This run uses the ASAP7 PDK with modified .lib files. The gates' delay, capacitance and power values were changed, so the results differ from those of the original ASAP7. The other PDK files (.lef, .gds, wire RC) are unchanged.

**config.mk**
```make
export PLATFORM = asap7
export DESIGN_NAME = ucsbece154a_idex
export DESIGN_NICKNAME = d
export VERILOG_FILES = /design/src/rtl/ucsbece154a_defines.sv /design/src/rtl/ucsbece154a_bypass.sv /design/src/rtl/ucsbece154a_idex.sv
export SDC_FILE = /design/constraint.sdc
export NUM_CORES = 1
export LEC_CHECK = 0
export BUFFER_PORTS_ARGS = -buffer_cell BUFx2_ASAP7_75t_R
export CAP_MARGIN = 5
export CORE_MARGIN = 1.2
export CORE_UTILIZATION = 44
export CORNER = WC
export CTS_BUF_LIST = BUFx16f_ASAP7_75t_R
export CTS_CLUSTER_DIAMETER = 8
export DETAILED_ROUTE_END_ITERATION = 6
export PLACE_DENSITY = 0.76
export SLEW_MARGIN = 20
export SYNTH_ARGS = -nofsm -noshare
export SYNTH_HDL_FRONTEND = slang
export SYNTH_SLANG_ARGS = --single-unit
export WC_NLDM_LIB_FILES = /design/modified/asap7sc7p5t_AO_RVT_SS_nldm_211120.lib /design/modified/asap7sc7p5t_INVBUF_RVT_SS_nldm_220122.lib /design/modified/asap7sc7p5t_OA_RVT_SS_nldm_211120.lib /design/modified/asap7sc7p5t_SIMPLE_RVT_SS_nldm_211120.lib /design/modified/asap7sc7p5t_SEQ_RVT_SS_nldm_220123.lib
```
**constraint.sdc**
```tcl
# times in ps, capacitances in fF
create_clock -name clk -period 1575 [get_ports clk]
set_input_delay 315 -clock clk [delete_from_list [all_inputs] [get_ports clk]]
set_output_delay 315 -clock clk [all_outputs]
set_load 0.5 [all_outputs]
```
**src/rtl/ucsbece154a_defines.sv**
```systemverilog
// Shared constants and types for the ID/EX pipeline register.
package ucsbece154a_defines;

    localparam int CTRL_W_DEF = 16;
    localparam int CNT_W_DEF  = 16;
    localparam logic [4:0] X0_IDX = 5'd0;

    // Everything in the E stage except the parameter-width control bundle
    typedef struct packed {
        logic        valid;
        logic [4:0]  rs1;
        logic [4:0]  rs2;
        logic [4:0]  rd;
        logic [31:0] rd1;
        logic [31:0] rd2;
        logic [31:0] imm;
        logic [31:0] pc;
        logic [31:0] pcplus4;
    } e_regs_t;

endpackage

```
**src/rtl/ucsbece154a_bypass.sv**
```systemverilog
// Operand select: x0 reads as zero, a matching non-x0 writeback wins over the stored value.
module ucsbece154a_bypass
    import ucsbece154a_defines::*;
(
    input  logic [4:0]  rs_i,
    input  logic [31:0] data_i,
    input  logic        we_w_i,
    input  logic [4:0]  rd_w_i,
    input  logic [31:0] result_w_i,
    output logic [31:0] data_o
);

    logic wb_hit;

    always_comb begin
        wb_hit = we_w_i && (rd_w_i != X0_IDX) && (rd_w_i == rs_i);
        data_o = data_i;
        if (rs_i == X0_IDX) begin
            data_o = '0;
        end else if (wb_hit) begin
            data_o = result_w_i;
        end
    end

endmodule

```
**src/rtl/ucsbece154a_idex.sv**
```systemverilog
// ID/EX pipeline register with writeback bypass, stall refresh, flush bubbles
// and saturating stall/bubble performance counters.
module ucsbece154a_idex
    import ucsbece154a_defines::*;
#(
    parameter int CTRL_W = CTRL_W_DEF,
    parameter int CNT_W  = CNT_W_DEF
) (
    input  logic              clk,
    input  logic              reset,
    input  logic              stall_i,
    input  logic              flush_i,
    input  logic              valid_d_i,
    input  logic [4:0]        rs1_d_i,
    input  logic [4:0]        rs2_d_i,
    input  logic [4:0]        rd_d_i,
    input  logic [31:0]       rd1_d_i,
    input  logic [31:0]       rd2_d_i,
    input  logic [31:0]       imm_d_i,
    input  logic [31:0]       pc_d_i,
    input  logic [31:0]       pcplus4_d_i,
    input  logic [CTRL_W-1:0] ctrl_d_i,
    input  logic              we_w_i,
    input  logic [4:0]        rd_w_i,
    input  logic [31:0]       result_w_i,
    output logic              valid_e_o,
    output logic [4:0]        rs1_e_o,
    output logic [4:0]        rs2_e_o,
    output logic [4:0]        rd_e_o,
    output logic [31:0]       rd1_e_o,
    output logic [31:0]       rd2_e_o,
    output logic [31:0]       imm_e_o,
    output logic [31:0]       pc_e_o,
    output logic [31:0]       pcplus4_e_o,
    output logic [CTRL_W-1:0] ctrl_e_o,
    output logic [CNT_W-1:0]  stall_cnt_o,
    output logic [CNT_W-1:0]  bubble_cnt_o
);

    e_regs_t           e_q, e_d;
    logic [CTRL_W-1:0] ctrl_e_q, ctrl_e_d;
    logic [CNT_W-1:0]  stall_cnt_q, stall_cnt_d;
    logic [CNT_W-1:0]  bubble_cnt_q, bubble_cnt_d;
    logic [4:0]        byp1_rs, byp2_rs;
    logic [31:0]       byp1_in, byp2_in, byp1_out, byp2_out;
    logic              load_bubble;

    // While stalled the same selectors refresh the held operands instead of the D-stage ones
    assign byp1_rs = stall_i ? e_q.rs1 : rs1_d_i;
    assign byp1_in = stall_i ? e_q.rd1 : rd1_d_i;
    assign byp2_rs = stall_i ? e_q.rs2 : rs2_d_i;
    assign byp2_in = stall_i ? e_q.rd2 : rd2_d_i;

    ucsbece154a_bypass u_byp1 (
        .rs_i(byp1_rs), .data_i(byp1_in), .we_w_i(we_w_i),
        .rd_w_i(rd_w_i), .result_w_i(result_w_i), .data_o(byp1_out)
    );

    ucsbece154a_bypass u_byp2 (
        .rs_i(byp2_rs), .data_i(byp2_in), .we_w_i(we_w_i),
        .rd_w_i(rd_w_i), .result_w_i(result_w_i), .data_o(byp2_out)
    );

    always_comb begin
        e_d          = e_q;
        ctrl_e_d     = ctrl_e_q;
        stall_cnt_d  = stall_cnt_q;
        bubble_cnt_d = bubble_cnt_q;
        load_bubble  = flush_i || (!stall_i && !valid_d_i);

        if (load_bubble) begin
            e_d      = '0;
            ctrl_e_d = '0;
        end else if (stall_i) begin
            if (e_q.valid) begin
                e_d.rd1 = byp1_out;
                e_d.rd2 = byp2_out;
            end
        end else begin
            e_d.valid   = 1'b1;
            e_d.rs1     = rs1_d_i;
            e_d.rs2     = rs2_d_i;
            e_d.rd      = rd_d_i;
            e_d.rd1     = byp1_out;
            e_d.rd2     = byp2_out;
            e_d.imm     = imm_d_i;
            e_d.pc      = pc_d_i;
            e_d.pcplus4 = pcplus4_d_i;
            ctrl_e_d    = ctrl_d_i;
        end

        // Counters stick at all-ones rather than wrapping
        if (stall_i && !flush_i && (stall_cnt_q != '1)) begin
            stall_cnt_d = stall_cnt_q + CNT_W'(1);
        end
        if (load_bubble && (bubble_cnt_q != '1)) begin
            bubble_cnt_d = bubble_cnt_q + CNT_W'(1);
        end
    end

    always_ff @(posedge clk or posedge reset) begin
        if (reset) begin
            e_q          <= '0;
            ctrl_e_q     <= '0;
            stall_cnt_q  <= '0;
            bubble_cnt_q <= '0;
        end else begin
            e_q          <= e_d;
            ctrl_e_q     <= ctrl_e_d;
            stall_cnt_q  <= stall_cnt_d;
            bubble_cnt_q <= bubble_cnt_d;
        end
    end

    assign valid_e_o    = e_q.valid;
    assign rs1_e_o      = e_q.rs1;
    assign rs2_e_o      = e_q.rs2;
    assign rd_e_o       = e_q.rd;
    assign rd1_e_o      = e_q.rd1;
    assign rd2_e_o      = e_q.rd2;
    assign imm_e_o      = e_q.imm;
    assign pc_e_o       = e_q.pc;
    assign pcplus4_e_o  = e_q.pcplus4;
    assign ctrl_e_o     = ctrl_e_q;
    assign stall_cnt_o  = stall_cnt_q;
    assign bubble_cnt_o = bubble_cnt_q;

endmodule

```
**asap7_excerpts/config.mk**
```make
# Some lines of asap7/config.mk
# The design's config.mk overrides what is set with ?=.
export DONT_USE_CELLS          = *x1p*_ASAP7* *xp*_ASAP7*
export DONT_USE_CELLS          += SDF* ICG*
export PLACE_DENSITY ?= 0.60
export MIN_ROUTING_LAYER       ?= M2
export MIN_CLK_ROUTING_LAYER   ?= M4
export MAX_ROUTING_LAYER       ?= M7
```
**asap7_excerpts/tech.lef**
```lef
# Some lines of asap7/lef/asap7_tech_1x_201209.lef
LAYER M2
  TYPE ROUTING ;
  DIRECTION HORIZONTAL ;
  WIDTH 0.018 ;
  PITCH 0.045 0.036 ;
END M2
LAYER M3
  TYPE ROUTING ;
  DIRECTION VERTICAL ;
  PITCH 0.036 ;
  WIDTH 0.018 ;
END M3
LAYER M4
  TYPE ROUTING ;
  DIRECTION HORIZONTAL ;
  PITCH 0.048 ;
  WIDTH 0.024 ;
END M4
LAYER M5
  TYPE ROUTING ;
  DIRECTION VERTICAL ;
  PITCH 0.048 ;
  WIDTH 0.024 ;
END M5
LAYER M6
  TYPE ROUTING ;
  DIRECTION HORIZONTAL ;
  PITCH 0.064 ;
  WIDTH 0.032 ;
END M6
LAYER M7
  TYPE ROUTING ;
  DIRECTION VERTICAL ;
  PITCH 0.064 ;
  WIDTH 0.032 ;
  TYPE ROUTING ;
  DIRECTION VERTICAL ;
END M7
# Some lines of asap7/lef/asap7sc7p5t_28_R_1x_220121a.lef
SITE asap7sc7p5t
  CLASS CORE ;
  SIZE 0.054 BY 0.270 ;
END asap7sc7p5t
```
**asap7_excerpts/setRC.tcl**
```tcl
# Some lines of asap7/setRC.tcl
# kohm/um and fF/um, for estimates until the routed wires are extracted.
set_layer_rc -layer M2 -resistance 4.62311E-02 -capacitance 1.84542E-01
set_layer_rc -layer M3 -resistance 3.63251E-02 -capacitance 1.53955E-01
set_layer_rc -layer M4 -resistance 2.03083E-02 -capacitance 1.89434E-01
set_layer_rc -layer M5 -resistance 1.93005E-02 -capacitance 1.71593E-01
set_layer_rc -layer M6 -resistance 1.18619E-02 -capacitance 1.76146E-01
set_layer_rc -layer M7 -resistance 1.25311E-02 -capacitance 1.47030E-01
set_wire_rc -signal -resistance 3.23151E-02 -capacitance 1.73323E-01
set_wire_rc -clock -resistance 5.13971E-02 -capacitance 1.44549E-01
```
**asap7_excerpts/modified/cells.lib**
```liberty
/* modified .lib (not the original values) */
/* Excerpt of the modified library that the flow read. It holds, for a selection of cell families,
   the type with the most total area after synthesis of the first run. It also covers part of the
   worst setup path after layout of the first run. Delay tables are given for some arcs of that
   path, cut to the rows and columns near its slews and loads. Where several tables fit an arc's
   edges, the slowest sets its delay; tables that set no delay on this path are left out. The other
   tables are samples, cut to their first index points. All files have the units and conditions of
   the first. Other cells, attributes and tables are omitted. */
/* /design/modified/asap7sc7p5t_AO_RVT_SS_nldm_211120.lib (modified) */
library (asap7sc7p5t_AO_RVT_SS_nldm_211120) {
  delay_model : table_lookup;
  capacitive_load_unit (1,ff);
  leakage_power_unit : "1pW";
  time_unit : "1ps";
  voltage_unit : "1V";
  nom_voltage : 0.63;
  lu_table_template (delay_template_7x7_x1) {
    variable_1 : input_net_transition;
    variable_2 : total_output_net_capacitance;
  }
  power_lut_template (power_template_7x7_x1) {
    variable_1 : input_transition_time;
    variable_2 : total_output_net_capacitance;
  }
  cell (AO32x1_ASAP7_75t_R) {
    area : 0.11664;
    leakage_power () {
      value : 1330.21;
    }
    pin (Y) {
      direction : output;
      function : "(A1 * A2 * A3) + (B1 * B2)";
      timing () {
        related_pin : "A3";
        timing_sense : positive_unate;
        timing_type : combinational;
        when : "(A1 * A2 * B1 * !B2)";
        cell_rise (delay_template_7x7_x1) {
          index_1 ("40, 80, 160, 320");
          index_2 ("0.72, 1.44, 2.88");
          values ( \
            "69.7016, 79.8746, 97.6009", \
            "80.2745, 90.726, 108.747", \
            "95.6924, 106.532, 125.142", \
            "116.524, 128.431, 147.608" \
          );
        }
      }
      internal_power () {
        related_pin : "B2";
        when : "(!A1 * !A2 * !A3 * B1)";
        rise_power (power_template_7x7_x1) {
          index_1 ("5, 10");
          index_2 ("0.72, 1.44");
          values ( \
            "0.0614783, 0.0633753", \
            "0.0604304, 0.0624063" \
          );
        }
      }
    }
    pin (A1) {
      direction : input;
      capacitance : 0.569713;
    }
    pin (A2) {
      direction : input;
      capacitance : 0.467082;
    }
    pin (A3) {
      direction : input;
      capacitance : 0.526008;
    }
    pin (B1) {
      direction : input;
      capacitance : 0.506778;
    }
    pin (B2) {
      direction : input;
      capacitance : 0.455175;
    }
  }
}
/* /design/modified/asap7sc7p5t_INVBUF_RVT_SS_nldm_220122.lib (modified) */
library (asap7sc7p5t_INVBUF_RVT_SS_nldm_211120) {
  lu_table_template (delay_template_7x7_x1) {
    variable_1 : input_net_transition;
    variable_2 : total_output_net_capacitance;
  }
  power_lut_template (power_template_7x7_x1) {
    variable_1 : input_transition_time;
    variable_2 : total_output_net_capacitance;
  }
  cell (BUFx2_ASAP7_75t_R) {
    area : 0.0729;
    leakage_power () {
      value : 1433.28;
    }
    pin (Y) {
      direction : output;
      function : "A";
      timing () {
        related_pin : "A";
        timing_sense : positive_unate;
        timing_type : combinational;
        cell_rise (delay_template_7x7_x1) {
          index_1 ("5, 10, 20, 40, 80, 160");
          index_2 ("11.52, 23.04");
          values ( \
            "81.8468, 133.973", \
            "84.5302, 136.543", \
            "89.5773, 141.749", \
            "99.0956, 151.28", \
            "114.04, 166.053", \
            "134.566, 186.568" \
          );
        }
      }
    }
    pin (A) {
      direction : input;
      capacitance : 0.531825;
    }
  }
  cell (INVx1_ASAP7_75t_R) {
    area : 0.04374;
    leakage_power () {
      value : 523.297;
    }
    pin (Y) {
      direction : output;
      function : "!A";
      internal_power () {
        related_pin : "A";
        rise_power (power_template_7x7_x1) {
          index_1 ("5, 10, 20");
          index_2 ("0.72, 1.44, 2.88");
          values ( \
            "0.0498568, 0.0506264, 0.0511736", \
            "0.0484316, 0.0495286, 0.0501736", \
            "0.0467985, 0.047557, 0.0483652" \
          );
        }
      }
    }
    pin (A) {
      direction : input;
      capacitance : 0.54404;
    }
  }
  cell (INVx2_ASAP7_75t_R) {
    area : 0.05832;
    pin (Y) {
      direction : output;
      function : "!A";
      timing () {
        related_pin : "A";
        timing_sense : negative_unate;
        timing_type : combinational;
        cell_fall (delay_template_7x7_x1) {
          index_1 ("160, 320");
          index_2 ("2.88, 5.76, 11.52, 23.04");
          values ( \
            "46.9397, 65.7844, 93.4046, 132.518", \
            "63.8344, 90.1677, 128.436, 183.918" \
          );
        }
      }
    }
    pin (A) {
      direction : input;
      capacitance : 1.0428;
    }
  }
}
/* /design/modified/asap7sc7p5t_OA_RVT_SS_nldm_211120.lib (modified) */
library (asap7sc7p5t_OA_RVT_SS_nldm_211120) {
  lu_table_template (delay_template_7x7_x1) {
    variable_1 : input_net_transition;
    variable_2 : total_output_net_capacitance;
  }
  cell (OA21x2_ASAP7_75t_R) {
    area : 0.10206;
    pin (Y) {
      direction : output;
      function : "(A1 * B) + (A2 * B)";
      timing () {
        related_pin : "A1";
        timing_sense : positive_unate;
        timing_type : combinational;
        cell_fall (delay_template_7x7_x1) {
          index_1 ("10, 20, 40");
          index_2 ("11.52, 23.04");
          values ( \
            "92.7227, 132.264", \
            "95.9375, 135.519", \
            "102.408, 141.966" \
          );
        }
      }
      timing () {
        related_pin : "A2";
        timing_sense : positive_unate;
        timing_type : combinational;
        cell_fall (delay_template_7x7_x1) {
          index_1 ("20, 40");
          index_2 ("1.44, 2.88");
          values ( \
            "55.9436, 63.3095", \
            "64.5644, 71.8933" \
          );
        }
      }
    }
    pin (A1) {
      direction : input;
      capacitance : 0.466835;
    }
    pin (A2) {
      direction : input;
      capacitance : 0.494061;
    }
    pin (B) {
      direction : input;
      capacitance : 0.483763;
    }
  }
  cell (OAI21x1_ASAP7_75t_R) {
    area : 0.11664;
    leakage_power () {
      value : 2634.71;
    }
    pin (Y) {
      direction : output;
      function : "(!A1 * !A2) + (!B)";
    }
    pin (A1) {
      direction : input;
      capacitance : 0.935698;
    }
    pin (A2) {
      direction : input;
      capacitance : 0.795674;
    }
    pin (B) {
      direction : input;
      capacitance : 1.06248;
    }
  }
}
/* /design/modified/asap7sc7p5t_SIMPLE_RVT_SS_nldm_211120.lib (modified) */
library (asap7sc7p5t_SIMPLE_RVT_SS_nldm_211120) {
  lu_table_template (delay_template_7x7_x1) {
    variable_1 : input_net_transition;
    variable_2 : total_output_net_capacitance;
  }
  cell (AND2x2_ASAP7_75t_R) {
    area : 0.08748;
    pin (Y) {
      direction : output;
      function : "(A * B)";
      timing () {
        related_pin : "A";
        timing_sense : positive_unate;
        timing_type : combinational;
        cell_fall (delay_template_7x7_x1) {
          index_1 ("80, 160");
          index_2 ("1.44, 2.88");
          values ( \
            "62.0618, 67.726", \
            "80.6558, 86.8735" \
          );
        }
      }
    }
    pin (A) {
      direction : input;
      capacitance : 0.58622;
    }
    pin (B) {
      direction : input;
      capacitance : 0.642408;
    }
  }
  cell (AND4x1_ASAP7_75t_R) {
    area : 0.10206;
    leakage_power () {
      value : 1756.92;
    }
    pin (Y) {
      direction : output;
      function : "(A * B * C * D)";
    }
    pin (A) {
      direction : input;
      capacitance : 0.72451;
    }
    pin (B) {
      direction : input;
      capacitance : 0.669333;
    }
    pin (C) {
      direction : input;
      capacitance : 0.664575;
    }
    pin (D) {
      direction : input;
      capacitance : 0.68969;
    }
  }
  cell (NAND2x1_ASAP7_75t_R) {
    area : 0.08748;
    leakage_power () {
      value : 826.119;
    }
    pin (Y) {
      direction : output;
      function : "(!A) + (!B)";
    }
    pin (A) {
      direction : input;
      capacitance : 0.887903;
    }
    pin (B) {
      direction : input;
      capacitance : 0.887466;
    }
  }
  cell (NAND3x2_ASAP7_75t_R) {
    area : 0.2916;
    pin (Y) {
      direction : output;
      function : "(!A) + (!B) + (!C)";
      timing () {
        related_pin : "A";
        timing_sense : negative_unate;
        timing_type : combinational;
        cell_rise (delay_template_7x7_x1) {
          index_1 ("80, 160, 320");
          index_2 ("5.76, 11.52, 23.04");
          values ( \
            "91.3346, 124.116, 185.166", \
            "123.947, 168.609, 235.557", \
            "170.386, 231.069, 323.124" \
          );
        }
      }
    }
    pin (A) {
      direction : input;
      capacitance : 2.36855;
    }
    pin (B) {
      direction : input;
      capacitance : 2.3129;
    }
    pin (C) {
      direction : input;
      capacitance : 2.11802;
    }
  }
  cell (NOR3x1_ASAP7_75t_R) {
    area : 0.16038;
    leakage_power () {
      value : 2103.82;
    }
    pin (Y) {
      direction : output;
      function : "(!A * !B * !C)";
      timing () {
        related_pin : "A";
        timing_sense : negative_unate;
        timing_type : combinational;
        cell_rise (delay_template_7x7_x1) {
          index_1 ("5, 10");
          index_2 ("0.72, 1.44");
          values ( \
            "14.5911, 19.6472", \
            "15.7101, 20.821" \
          );
        }
      }
    }
    pin (A) {
      direction : input;
      capacitance : 1.24902;
    }
    pin (B) {
      direction : input;
      capacitance : 1.21074;
    }
    pin (C) {
      direction : input;
      capacitance : 1.16517;
    }
  }
  cell (OR3x1_ASAP7_75t_R) {
    area : 0.08748;
    leakage_power () {
      value : 1478.14;
    }
    pin (Y) {
      direction : output;
      function : "(A) + (B) + (C)";
      timing () {
        related_pin : "A";
        timing_sense : positive_unate;
        timing_type : combinational;
        cell_rise (delay_template_7x7_x1) {
          index_1 ("5, 10");
          index_2 ("0.72, 1.44");
          values ( \
            "23.101, 28.9532", \
            "25.1952, 31.0763" \
          );
        }
      }
    }
    pin (A) {
      direction : input;
      capacitance : 0.532704;
    }
    pin (B) {
      direction : input;
      capacitance : 0.495576;
    }
    pin (C) {
      direction : input;
      capacitance : 0.496081;
    }
  }
  cell (TIEHIx1_ASAP7_75t_R) {
    area : 0.04374;
    leakage_power () {
      value : 0.959242;
    }
    pin (H) {
      direction : output;
      function : "1";
    }
  }
  cell (XNOR2x2_ASAP7_75t_R) {
    area : 0.16038;
    leakage_power () {
      value : 4460.75;
    }
    pin (Y) {
      direction : output;
      function : "(A * B) + (!A * !B)";
      timing () {
        related_pin : "A";
        timing_sense : positive_unate;
        timing_type : combinational;
        when : "B";
        cell_rise (delay_template_7x7_x1) {
          index_1 ("5, 10, 20");
          index_2 ("1.44, 2.88");
          values ( \
            "45.7608, 54.2059", \
            "47.6599, 56.108", \
            "51.4029, 59.8355" \
          );
        }
      }
    }
    pin (A) {
      direction : input;
      capacitance : 0.811972;
    }
    pin (B) {
      direction : input;
      capacitance : 0.772912;
    }
  }
}
/* /design/modified/asap7sc7p5t_SEQ_RVT_SS_nldm_220123.lib (modified) */
library (asap7sc7p5t_SEQ_RVT_SS_nldm_220123) {
  lu_table_template (delay_template_7x7) {
    variable_1 : input_net_transition;
    variable_2 : total_output_net_capacitance;
  }
  power_lut_template (passive_power_template_7x1) {
    variable_1 : input_transition_time;
  }
  cell (DFFASRHQNx1_ASAP7_75t_R) {
    area : 0.37908;
    leakage_power () {
      value : 3043.34;
    }
    pin (QN) {
      direction : output;
      function : "IQN";
      timing () {
        related_pin : "CLK";
        timing_sense : non_unate;
        timing_type : rising_edge;
        cell_rise (delay_template_7x7) {
          index_1 ("5, 10, 20");
          index_2 ("0.72, 1.44, 2.88");
          values ( \
            "107.084, 118.629, 137.775", \
            "109.699, 121.266, 140.406", \
            "114.979, 126.557, 145.699" \
          );
        }
      }
    }
    pin (CLK) {
      direction : input;
      capacitance : 0.47738;
      internal_power () {
        when : "(!D * !RESETN * !SETN * !QN)";
        rise_power (passive_power_template_7x1) {
          index_1 ("5, 10");
          values ( \
            "0.15071, 0.149594" \
          );
        }
      }
    }
    pin (D) {
      direction : input;
      capacitance : 0.580592;
    }
    pin (RESETN) {
      direction : input;
      capacitance : 0.774428;
    }
    pin (SETN) {
      direction : input;
      capacitance : 1.12905;
    }
    ff (IQN,IQNN) {
      clear : "!SETN";
      clocked_on : "CLK";
      next_state : "!D";
      preset : "!RESETN";
    }
  }
}
```
(results with the modified .lib)
[The excerpt's cells in the synthesized netlist of the first run]
Cells by type
  DFFASRHQNx1: count 224, total area 84.914 µm²
  AO32x1: count 181, total area 21.112 µm²
  INVx1: count 229, total area 10.016 µm²
  AND4x1: count 66, total area 6.736 µm²
  BUFx2: count 79, total area 5.759 µm²
  XNOR2x2: count 18, total area 2.887 µm²
  AND2x2: count 32, total area 2.799 µm²
  OR3x1: count 25, total area 2.187 µm²
  OAI21x1: count 16, total area 1.866 µm²
  NAND2x1: count 15, total area 1.312 µm²
  OA21x2: count 8, total area 0.816 µm²
  NAND3x2: count 2, total area 0.583 µm²
  NOR3x1: count 3, total area 0.481 µm²
  INVx2: count 1, total area 0.058 µm²
  TIEHIx1: count 1, total area 0.044 µm²
  types not in the excerpt (17): count 120, total area 11.693 µm²
  total: count 1020, total area 153.265 µm²

[Cell delays on the worst setup path of the routed design of the first run]
Loads are pin plus wire capacitance. Wire resistance can move a delay away from a plain table lookup.
Launch
  path kind: input to register
  input arrival: 315.0 ps
Arcs
  BUFx2: pins A->Y, edges rise->rise, input wire delay 0.1 ps, input slew 0.4 ps, load 15.64 fF, arc delay 96.5 ps
  INVx2: pins A->Y, edges rise->fall, input wire delay 3.9 ps, input slew 172.0 ps, load 9.04 fF, arc delay 83.2 ps
  AND2x2: pins A->Y, edges fall->fall, input wire delay 0.7 ps, input slew 101.0 ps, load 1.91 fF, arc delay 68.8 ps
  OA21x2: pins A2->Y, edges fall->fall, input wire delay 0.2 ps, input slew 23.9 ps, load 0.59 fF, arc delay 53.3 ps
  OA21x2: pins A1->Y, edges fall->fall, input wire delay 0.0 ps, input slew 18.9 ps, load 14.85 fF, arc delay 105.7 ps
  NAND3x2: pins A->Y, edges fall->rise, input wire delay 1.6 ps, input slew 122.2 ps, load 14.30 fF, arc delay 162.2 ps
  AO21x2: pins A1->Y, edges rise->rise, input wire delay 0.9 ps, input slew 216.8 ps, load 10.62 fF, arc delay 163.1 ps
  BUFx2: pins A->Y, edges rise->rise, input wire delay 3.7 ps, input slew 152.7 ps, load 13.77 fF, arc delay 139.5 ps
  AO32x1: pins A3->Y, edges rise->rise, input wire delay 7.9 ps, input slew 158.5 ps, load 0.74 fF, arc delay 95.8 ps
End of the path
  arrival time: 1302.2 ps
  data required time: 1660.4 ps
  slack: 358.1 ps

(results with the modified .lib)
==> flow_metrics.py, run 1 <==
metrics = {
    "timing": {
        "relSlewSlack_pct": 21.6,
        "finalMaxSlewViolations": 0,
        "post-route-min-period_ps": 1217,
        "period_share_pct": 77.3,
        "rsz0062_at_grt": "false",
        "max_freq_mhz": 822,
        "worst_pin_slew_ps": 251,
        "hold_violations": 0,
        "setup-tns-final_ps": 0,
        "clock_skew_ps": 12.0,
        "setup_viol": 0,
    },
    "clocking": {
        "cts_tree": "built",
        "cts_setup_buffers": 0,
        "cts_hold_buf": 0,
        "numClockSinks": 224,
        "insertion_delay_ps": 142,
        "clk_path_buf_depth": 3,
        "clock-root-buffer": "BUFx16f",
        "cts_resized": 0,
        "htreeDepth": 1,
        "clkSlewWorstSetupHoldPaths_ps": 32,
        "numCtsBuffers": 16,
    },
    "die": {
        "ios": 458,
        "die_area_um2": 444,
        "fp.coreArea_um2": 341,
        "die_w_um": 21.1,
        "start_util_pct": 44.9,
        "die_h_um": 21.1,
        "row_count": 68,
    },
    "final_layout": {
        "final_area_um2": 204,
        "final_common_cell": "BUFx2",
        "fin_util_pct": 59.9,
        "synthToLayoutAreaGrowth_pct": 33.4,
        "antenna_cells": 0,
        "drive_above_1_share_pct": 34.5,
        "layout.nets": 1889,
        "n_fill_cell": 1772,
        "final_cell_mix": "BUFx2, INVx1, DFFASRHQNx1, TIEHIx1, AO32x1",
    },
    "drt": {
        "drc_errors": 0,
        "ant_nets": 0,
        "drt_first_pass_iters": 4,
        "drt_iter0_markers": 554,
        "avgRoutedWirePerCell_um": 2.52,
        "drt-total-wl_mm": 4.53,
        "via_count": 13300,
        "vias_per_cell": 7.41,
    },
    "grt": {
        "grt_pass1_vias": 12100,
        "grt_overflow": 0,
        "grt_pass1_wl_mm": 6.68,
        "grt_util_all_layers_pct": 11.8,
        "grt_max_degree": 118,
    },
    "placement": {
        "dpl_cell_area_um2": 196,
        "dpl.hpwl_mm": 3.41,
        "io_buffers": 457,
        "gp_congestion": 0.601,
    },
    "power_and_ir_drop": {
        "p_leak_nw": 1710,
        "p_switching_w": 0.0000964,
        "pwr-share-clk_pct": 44.9,
        "power.share.sequential_pct": 30.5,
        "comb_power_share_pct": 24.6,
        "intPower_w": 0.000156,
        "p_per_area_nw_per_um2": 1240,
        "peakVddDrop_mv": 0.684,
        "switching_share_pct": 37.9,
    },
    "synth": {
        "ys_seq_area_share_pct": 55.4,
        "netlist_area_um2": 153,
        "yosys_warnings": 1,
        "synth.ff_latch_count": 224,
        "synthCells": 1020,
        "yosysUniqueCellTypes": 32,
        "async_reset_ff_share_pct": 100,
        "synth.avg_cell_area_um2": 0.150,
        "yosys_most_used_dff": "DFFASRHQNx1",
    },
    "setup_path": {
        "setup.worst_path.start_class": "input pin",
        "cp_max_fo": 18,
        "cp-end-kind": "register",
        "path_class": "in -> reg",
        "arrival_ps": 1302,
        "cp.required_ps": 1660,
    },
    "run": {
        "drv_cap": 0,
    },
    "run_status": {
        "status": "finished clean",
    },
    "worst_hold_path": {
        "hold_path.class": "reg -> reg",
    },
}
[synthesized netlist by cell type (all sizes together), types with 5 or more instances]
master	count	area, µm²
INV	231	10.1
XNOR2	18	2.89
DFFASRHQN	224	84.9
OA21	8	0.816
BUF	88	6.87
AO21	76	6.66
OR4	9	0.919
AND2	32	2.80
OAI21	16	1.87
OR3	25	2.19
NAND3	5	1.06
AOI21	6	0.700
AND4	66	6.74
NAND2	15	1.31
AO32	181	21.1
[power by group through the flow]
stage,clock network (W),registers (W),logic (W)
3_3_place_gp,0,0.0000791,0.0000608
5_1_grt,0.000119,0.0000784,0.0000665
4_1_cts,0.000115,0.0000778,0.0000618
6_report,0.000114,0.0000777,0.0000626
2_1_floorplan,0,0.0000785,0.0000375
3_5_place_dp,0,0.0000794,0.0000616
[critical path, cell delays in order]
cell and delay, ps:
BUFx2 96, INVx2 83, AND2x2 69, OA21x2 53, OA21x2 106, NAND3x2 162
AO21x2 163, BUFx2 139, AO32x1 96
[registers in the layout, summed over array words and instances, names as in the netlist]
| register | count |
|---|---|
| ctrl_e_o | 16 |
| rd_e_o | 5 |
| rd2_e_o | 32 |
| bubble_cnt_o | 16 |
| pcplus4_e_o | 32 |
| rd1_e_o | 32 |
| rs2_e_o | 5 |
| pc_e_o | 32 |
| rs1_e_o | 5 |
| valid_e_o | 1 |
| stall_cnt_o | 16 |
| imm_e_o | 32 |
[cell families (layout without fill, tap and decap cells)]
logic type	after synthesis	count (layout)	synth area share, %
buf+inv	319	738	11.1
compound gates	291	291	20.7
flops	224	224	55.4
simple gates	167	167	10.9
xor+xnor	18	18	1.88
other cells	1	224	0.0285
[layer usage]
layer	vias up	wire length, µm	track usage (%)	share of wire, %
M2	7011	1380	25.3	30
M1	4647	-	-	-
M5	8	435	5.60	9.6
M3	1279	1980	22.0	44
M7	-	0	0	0
M4	387	730	5.39	16
M6	0	5	0	0.11
[area by class of cell]
class | instances | area [µm²] | share of cell area, %
Timing Repair Buffer | 482 | 36.7 | 18.0
Tie cell | 224 | 9.80 | 4.79
Multi-Input combinational cell | 476 | 51.3 | 25.1
Sequential cell | 224 | 84.9 | 41.5
Tap cell | 136 | 3.97 | 1.94
Clock buffer | 18 | 5.77 | 2.82
Clock inverter | 7 | 1.65 | 0.806
Inverter | 231 | 10.2 | 5.01
[per-stage QoR]
stage	hold WS, ps	std cells	total power, W	setup slack [ps]
final	133	1798	0.000254	358
after global routing	139	1798	0.000264	343
after CTS	130	1793	0.000255	385
after detailed placement	130	1768	0.000141	234
after global placement	129	1766	0.000140	255
after floorplan	121	1243	0.000116	589
[path summary, 6_finish.rpt]
check,from,endpoint,slack (ps),cells past startpoint
max,stall_i,rd2_e_o[11],358,9
min,bubble_cnt_o[14],bubble_cnt_o[15],133,1
max reg2reg,rs2_e_o[2],rd2_e_o[11],572,8
min reg2reg,bubble_cnt_o[14],bubble_cnt_o[15],133,1
max in group asynchronous,reset,ctrl_e_o[6],1074,3
min in group asynchronous,reset,pc_e_o[28],203,2
Note: power is estimated with default switching activity, not from simulation.
==> inputs of run 2 (changes only) <==
- clock period: 1575 -> 1049 ps (I/O delays scaled with it)
(results with the modified .lib)
==> flow_metrics.py, run 2 (same netlist as run 1, synthesis figures left out) <==
metrics = {
    "setup_path": {
        "slowest_delay_ps": 131,
        "path_class": "in -> reg",
        "cp-end-kind": "register",
        "cp_slowest_cell": "BUFx3",
        "cp_max_fo": 32,
        "cp.required_ps": 1134,
        "setup.worst_path.start_class": "input pin",
        "arrival_ps": 994,
        "path_cells": "BUFx2 > INVx2 > NAND2x1 > AO21x1 > AND4x1 > BUFx3 > AND4x1 > AO21x1 > AO32x1",
    },
    "power_and_ir_drop": {
        "intPower_w": 0.000241,
        "switching_share_pct": 38.0,
        "p_leak_nw": 1740,
        "pwr-share-clk_pct": 45.9,
        "peakVddDrop_mv": 0.975,
        "p_switching_w": 0.000149,
        "comb_power_share_pct": 24.2,
        "p_per_area_nw_per_um2": 1890,
        "finalPower_w": 0.000391,
        "power.share.sequential_pct": 29.8,
    },
    "die": {
        "die_area_um2": 444,
        "die_h_um": 21.1,
        "die_w_um": 21.1,
        "ios": 458,
        "start_util_pct": 44.9,
        "row_count": 68,
        "fp.coreArea_um2": 341,
    },
    "placement": {
        "post-place-ws_ps": 4.61,
        "dpl_cell_area_um2": 196,
        "gp_congestion": 0.587,
        "io_buffers": 457,
        "dpl.hpwl_mm": 3.43,
    },
    "final_layout": {
        "n_fill_cell": 1786,
        "final_area_um2": 206,
        "drive_above_1_share_pct": 35.0,
        "antenna_cells": 0,
        "layout.nets": 1897,
        "final_cell_mix": "BUFx2, INVx1, DFFASRHQNx1, TIEHIx1, AO32x1",
        "synthToLayoutAreaGrowth_pct": 34.7,
        "final_common_cell": "BUFx2",
    },
    "clocking": {
        "htreeDepth": 1,
        "clock-root-buffer": "BUFx16f",
        "insertion_delay_ps": 142,
        "clkSlewWorstSetupHoldPaths_ps": 33,
        "cts_tree": "built",
        "numClockSinks": 224,
        "cts_resized": 0,
        "numCtsBuffers": 17,
        "clk_path_buf_depth": 3,
        "cts_setup_buffers": 0,
        "cts_hold_buf": 0,
    },
    "timing": {
        "post-route-min-period_ps": 909,
        "hold_violations": 0,
        "fin_ws_ps": 140,
        "worst_pin_slew_ps": 234,
        "finalMaxSlewViolations": 0,
        "relSlewSlack_pct": 26.8,
        "setup_viol": 0,
        "setup-tns-final_ps": 0,
        "period_share_pct": 86.6,
        "rsz0062_at_grt": "false",
        "max_freq_mhz": 1100,
        "clock_skew_ps": 11.2,
    },
    "drt": {
        "drt_iter0_markers": 374,
        "drt_first_pass_iters": 4,
        "via_count": 13500,
        "vias_per_cell": 7.45,
        "avgRoutedWirePerCell_um": 2.56,
        "ant_nets": 0,
        "drc_errors": 0,
        "drt-total-wl_mm": 4.64,
    },
    "grt": {
        "grt_pass1_vias": 12300,
        "grt_util_all_layers_pct": 12.0,
        "grt_overflow": 0,
        "grt_pass1_wl_mm": 6.81,
        "grt_max_degree": 111,
    },
    "run_status": {
        "status": "finished clean",
    },
    "worst_hold_path": {
        "hold_path.class": "in -> async",
    },
    "run": {
        "drv_cap": 0,
    },
}
## run 2: cell count changes in the layout (fill, tap and decap cells not counted), sizes merged
| cell | previous run | this run |
|---|---|---|
| BUF | 500 | 508 |
| INV | 234 | 237 |
## run 2: path summary, 6_finish.rpt
check                                   end        startpoint  slack [ps]  depth (start not counted)
max                              rd2_e_o[1]           stall_i         140                          9
min                              imm_e_o[8]             reset          74                          2
max reg2reg                  stall_cnt_o[7]    stall_cnt_o[1]         177                          7
min reg2reg                bubble_cnt_o[15]  bubble_cnt_o[14]         129                          1
max in group asynchronous   pcplus4_e_o[30]             reset         591                          6
min in group clk                 rs2_e_o[3]           flush_i         122                          2
## run 2: routing by layer
layer | wire [µm] | global-route usage, % | vias to the layer above
M1 | - | - | 4665
M2 | 1320 | 25.2 | 7060
M3 | 2070 | 22.8 | 1364
M4 | 775 | 5.56 | 376
M5 | 470 | 6.12 | 8
M6 | 0 | 0 | 2
M7 | 0 | 0 | -
## run 2: power by group through the flow
stage	sequential [W]	clock (W)	combinational (W)
final	0.000117	0.000180	0.0000949
after global placement	0.000119	0	0.0000915
after global routing	0.000118	0.000188	0.000100
after detailed placement	0.000119	0	0.0000927
after floorplan	0.000118	0	0.0000559
after CTS	0.000117	0.000181	0.0000931
## run 2: metrics by stage
stage	std cells	utilization, %	hold slack (ps)
after floorplan	1243	-	121
after global placement	1770	57.5	130
after detailed placement	1772	57.5	129
after CTS	1801	59.9	108
after global routing	1809	60.5	69.2
final	1809	60.5	73.9
## run 2: worst max-delay path: cells and delay by family
family	cells	cell delay [ps]
buffers and inverters	3	314
and+or+nand+nor	3	250
AOI/OAI and AO/OA	3	199
## run 2: layout make-up
| type | count | area, µm² | area share [%] |
|---|---|---|---|
| well taps | 136 | 3.97 | 1.92 |
| flip-flops and latches | 224 | 84.9 | 41.1 |
| multi-input cells | 476 | 51.3 | 24.8 |
| clock buffers | 19 | 6.09 | 2.95 |
| tie cells | 224 | 9.80 | 4.75 |
| repair buffers | 489 | 38.3 | 18.5 |
| clock inverters | 10 | 1.88 | 0.911 |
| inverters | 231 | 10.2 | 4.96 |
==> inputs of run 3 (changes only) <==
- ABC_AREA: unset -> 1
- PLACE_DENSITY: 0.76 -> 0.74
(results with the modified .lib)
==> flow_metrics.py, run 3 <==
metrics = {
    "power_and_ir_drop": {
        "peakVddDrop_mv": 1.02,
        "p_leak_nw": 2190,
        "p_per_area_nw_per_um2": 1790,
    },
    "synth": {
        "synth_commonest_cells": "INVx1, NOR2x1, DFFASRHQNx1",
        "ys_seq_area_share_pct": 48.1,
        "yosysUniqueCellTypes": 29,
        "yosys_warnings": 1,
        "synth_top_cell_area_share_pct": 48.1,
        "netlist_area_um2": 176,
        "synth.avg_cell_area_um2": 0.136,
        "yosysTopAreaCell": "DFFASRHQNx1",
        "post-synth-top-count-cell": "INVx1",
        "synth.ff_latch_count": 224,
        "yosys_most_used_dff": "DFFASRHQNx1",
        "synthTopCellsByArea": "DFFASRHQNx1, NOR2x1, OAI21x1",
        "async_reset_ff_share_pct": 100,
        "synthCells": 1300,
    },
    "final_layout": {
        "layout.nets": 2177,
        "regArea_um2": 84.9,
        "multi_input_area_um2": 70.8,
        "synthToLayoutAreaGrowth_pct": 30.1,
        "n_fill_cell": 2098,
        "finalNonFillerCells": 2100,
        "final_common_cell": "BUFx2",
        "antenna_cells": 0,
        "drive_above_1_share_pct": 31.7,
        "final_cell_mix": "BUFx2, INVx1, NOR2x1, DFFASRHQNx1, TIEHIx1",
    },
    "worst_hold_path": {
        "hold_path.class": "in -> async",
    },
    "placement": {
        "dpl.hpwl_mm": 3.75,
        "dp_cells": 2063,
        "io_buffers": 457,
        "gp_congestion": 0.592,
    },
    "setup_path": {
        "reg2regPathDepth": 8,
        "setup.worst_path.start_class": "input pin",
        "r2r_start": "stall_cnt_o[1]",
        "cp.required_ps": 1130,
        "cp_max_fo": 34,
        "r2r-end": "stall_cnt_o[9]",
        "arrival_ps": 906,
        "regToRegSetupSlack_ps": 276,
        "cp-end-kind": "register",
        "path_class": "in -> reg",
    },
    "timing": {
        "setup-tns-final_ps": 0,
        "clock_skew_ps": 12.9,
        "max_freq_mhz": 1210,
        "post-route-min-period_ps": 825,
        "worst_pin_slew_ps": 238,
        "relSlewSlack_pct": 25.7,
        "hold_violations": 0,
        "setup_viol": 0,
        "finalMaxSlewViolations": 0,
        "rsz0062_at_grt": "false",
        "period_share_pct": 78.7,
    },
    "clocking": {
        "clock-root-buffer": "BUFx16f",
        "clkSlewWorstSetupHoldPaths_ps": 31,
        "cts_setup_buffers": 0,
        "numClockSinks": 224,
        "numCtsBuffers": 17,
        "cts_hold_buf": 0,
        "clk_path_buf_depth": 3,
        "cts_tree": "built",
        "cts_resized": 0,
        "insertion_delay_ps": 146,
        "htreeDepth": 1,
    },
    "drt": {
        "drt_iter0_markers": 316,
        "via_count": 14300,
        "avgRoutedWirePerCell_um": 2.34,
        "drc_errors": 0,
        "vias_per_cell": 6.81,
        "drt_first_pass_iters": 4,
        "ant_nets": 0,
        "drt-total-wl_mm": 4.91,
    },
    "grt": {
        "grt_pass1_wl_mm": 7.39,
        "grt_max_degree": 75,
        "grt_util_all_layers_pct": 11.4,
        "grt_pass1_vias": 13200,
        "grt_overflow": 0,
    },
    "run": {
        "drv_cap": 0,
    },
    "die": {
        "row_count": 73,
        "die_w_um": 22.4,
        "ios": 458,
        "die_area_um2": 503,
        "fp.coreArea_um2": 394,
        "die_h_um": 22.4,
        "start_util_pct": 44.8,
    },
    "run_status": {
        "status": "finished clean",
    },
}
[run 3: cell types whose count changed after synthesis, sizes merged, moves of 32 or more]
cell,change
INV,+81
NOR2,+231
AND2,+42
AO21,-72
OAI21,+122
AO32,-54
AND4,-32
[run 3: kinds of logic after synthesis]
group	Yosys count	synth area share, %
buffers and inverters	397	11.7
and+or+nand+nor	388	20.5
AOI/OAI and AO/OA	272	18.0
DFF	224	48.1
xor gates and xnor gates	18	1.66
other	1	0.0248
[run 3: power breakdown]
group / switching, W / internal [W] / total (W) / leakage (nW)
clock network: 0.0000871 / 0.0000908 / 0.000178 / 114
logic: 0.0000689 / 0.0000456 / 0.000116 / 1740
registers: 0.0000106 / 0.000107 / 0.000118 / 336
[run 3: layout make-up]
type | count | area share, %
Multi-Input combinational cell | 678 | 30.8
Tap cell | 146 | 1.85
Clock inverter | 12 | 1.12
Timing Repair Buffer | 486 | 16.4
Tie cell | 224 | 4.27
Sequential cell | 224 | 37.0
Clock buffer | 18 | 2.52
Inverter | 312 | 6.03
[run 3: worst max-delay path by stage]
stage                  from               to  slack [ps]
floorplan             reset  bubble_cnt_o[0]         173
global placement    stall_i      rd2_e_o[25]         136
detailed placement  stall_i      rd2_e_o[27]         124
CTS                 stall_i      rd2_e_o[12]         276
global route        stall_i      rd2_e_o[22]         202
finish              stall_i      rd2_e_o[23]         224
[run 3: layer usage]
metal  up-vias  routed length [µm]  track usage, %
M1        5202                   -               -
M2        7610                1500            23.3
M3        1189                2210            21.3
M4         298                 765            6.07
M5           0                 439            5.72
M6           0                   0               0
M7           -                   0               0
[run 3: per-stage QoR]
stage	util (%)	worst slack (ps)	cell area, µm²	total power, W	hold slack [ps]
finish	58.3	224	230	0.000412	88.3
global route	58.3	202	230	0.000429	90.2
CTS	57.9	276	228	0.000414	92.1
detailed placement	55.7	124	219	0.000235	125
global placement	55.7	136	219	0.000234	120
floorplan	-	173	186	0.000195	115
[run 3: critical path: stages]
cell and delay (ps):
BUFx6f 56, INVx2 90, NOR2x1 40, NOR2x1 29, XOR2x2 66, NOR2x1 20, INVx1 21, NOR3x1 39
BUFx6f 69, BUFx12f 66, BUFx16f 69, AND2x2 50, NOR2x1 17, OAI21x1 28
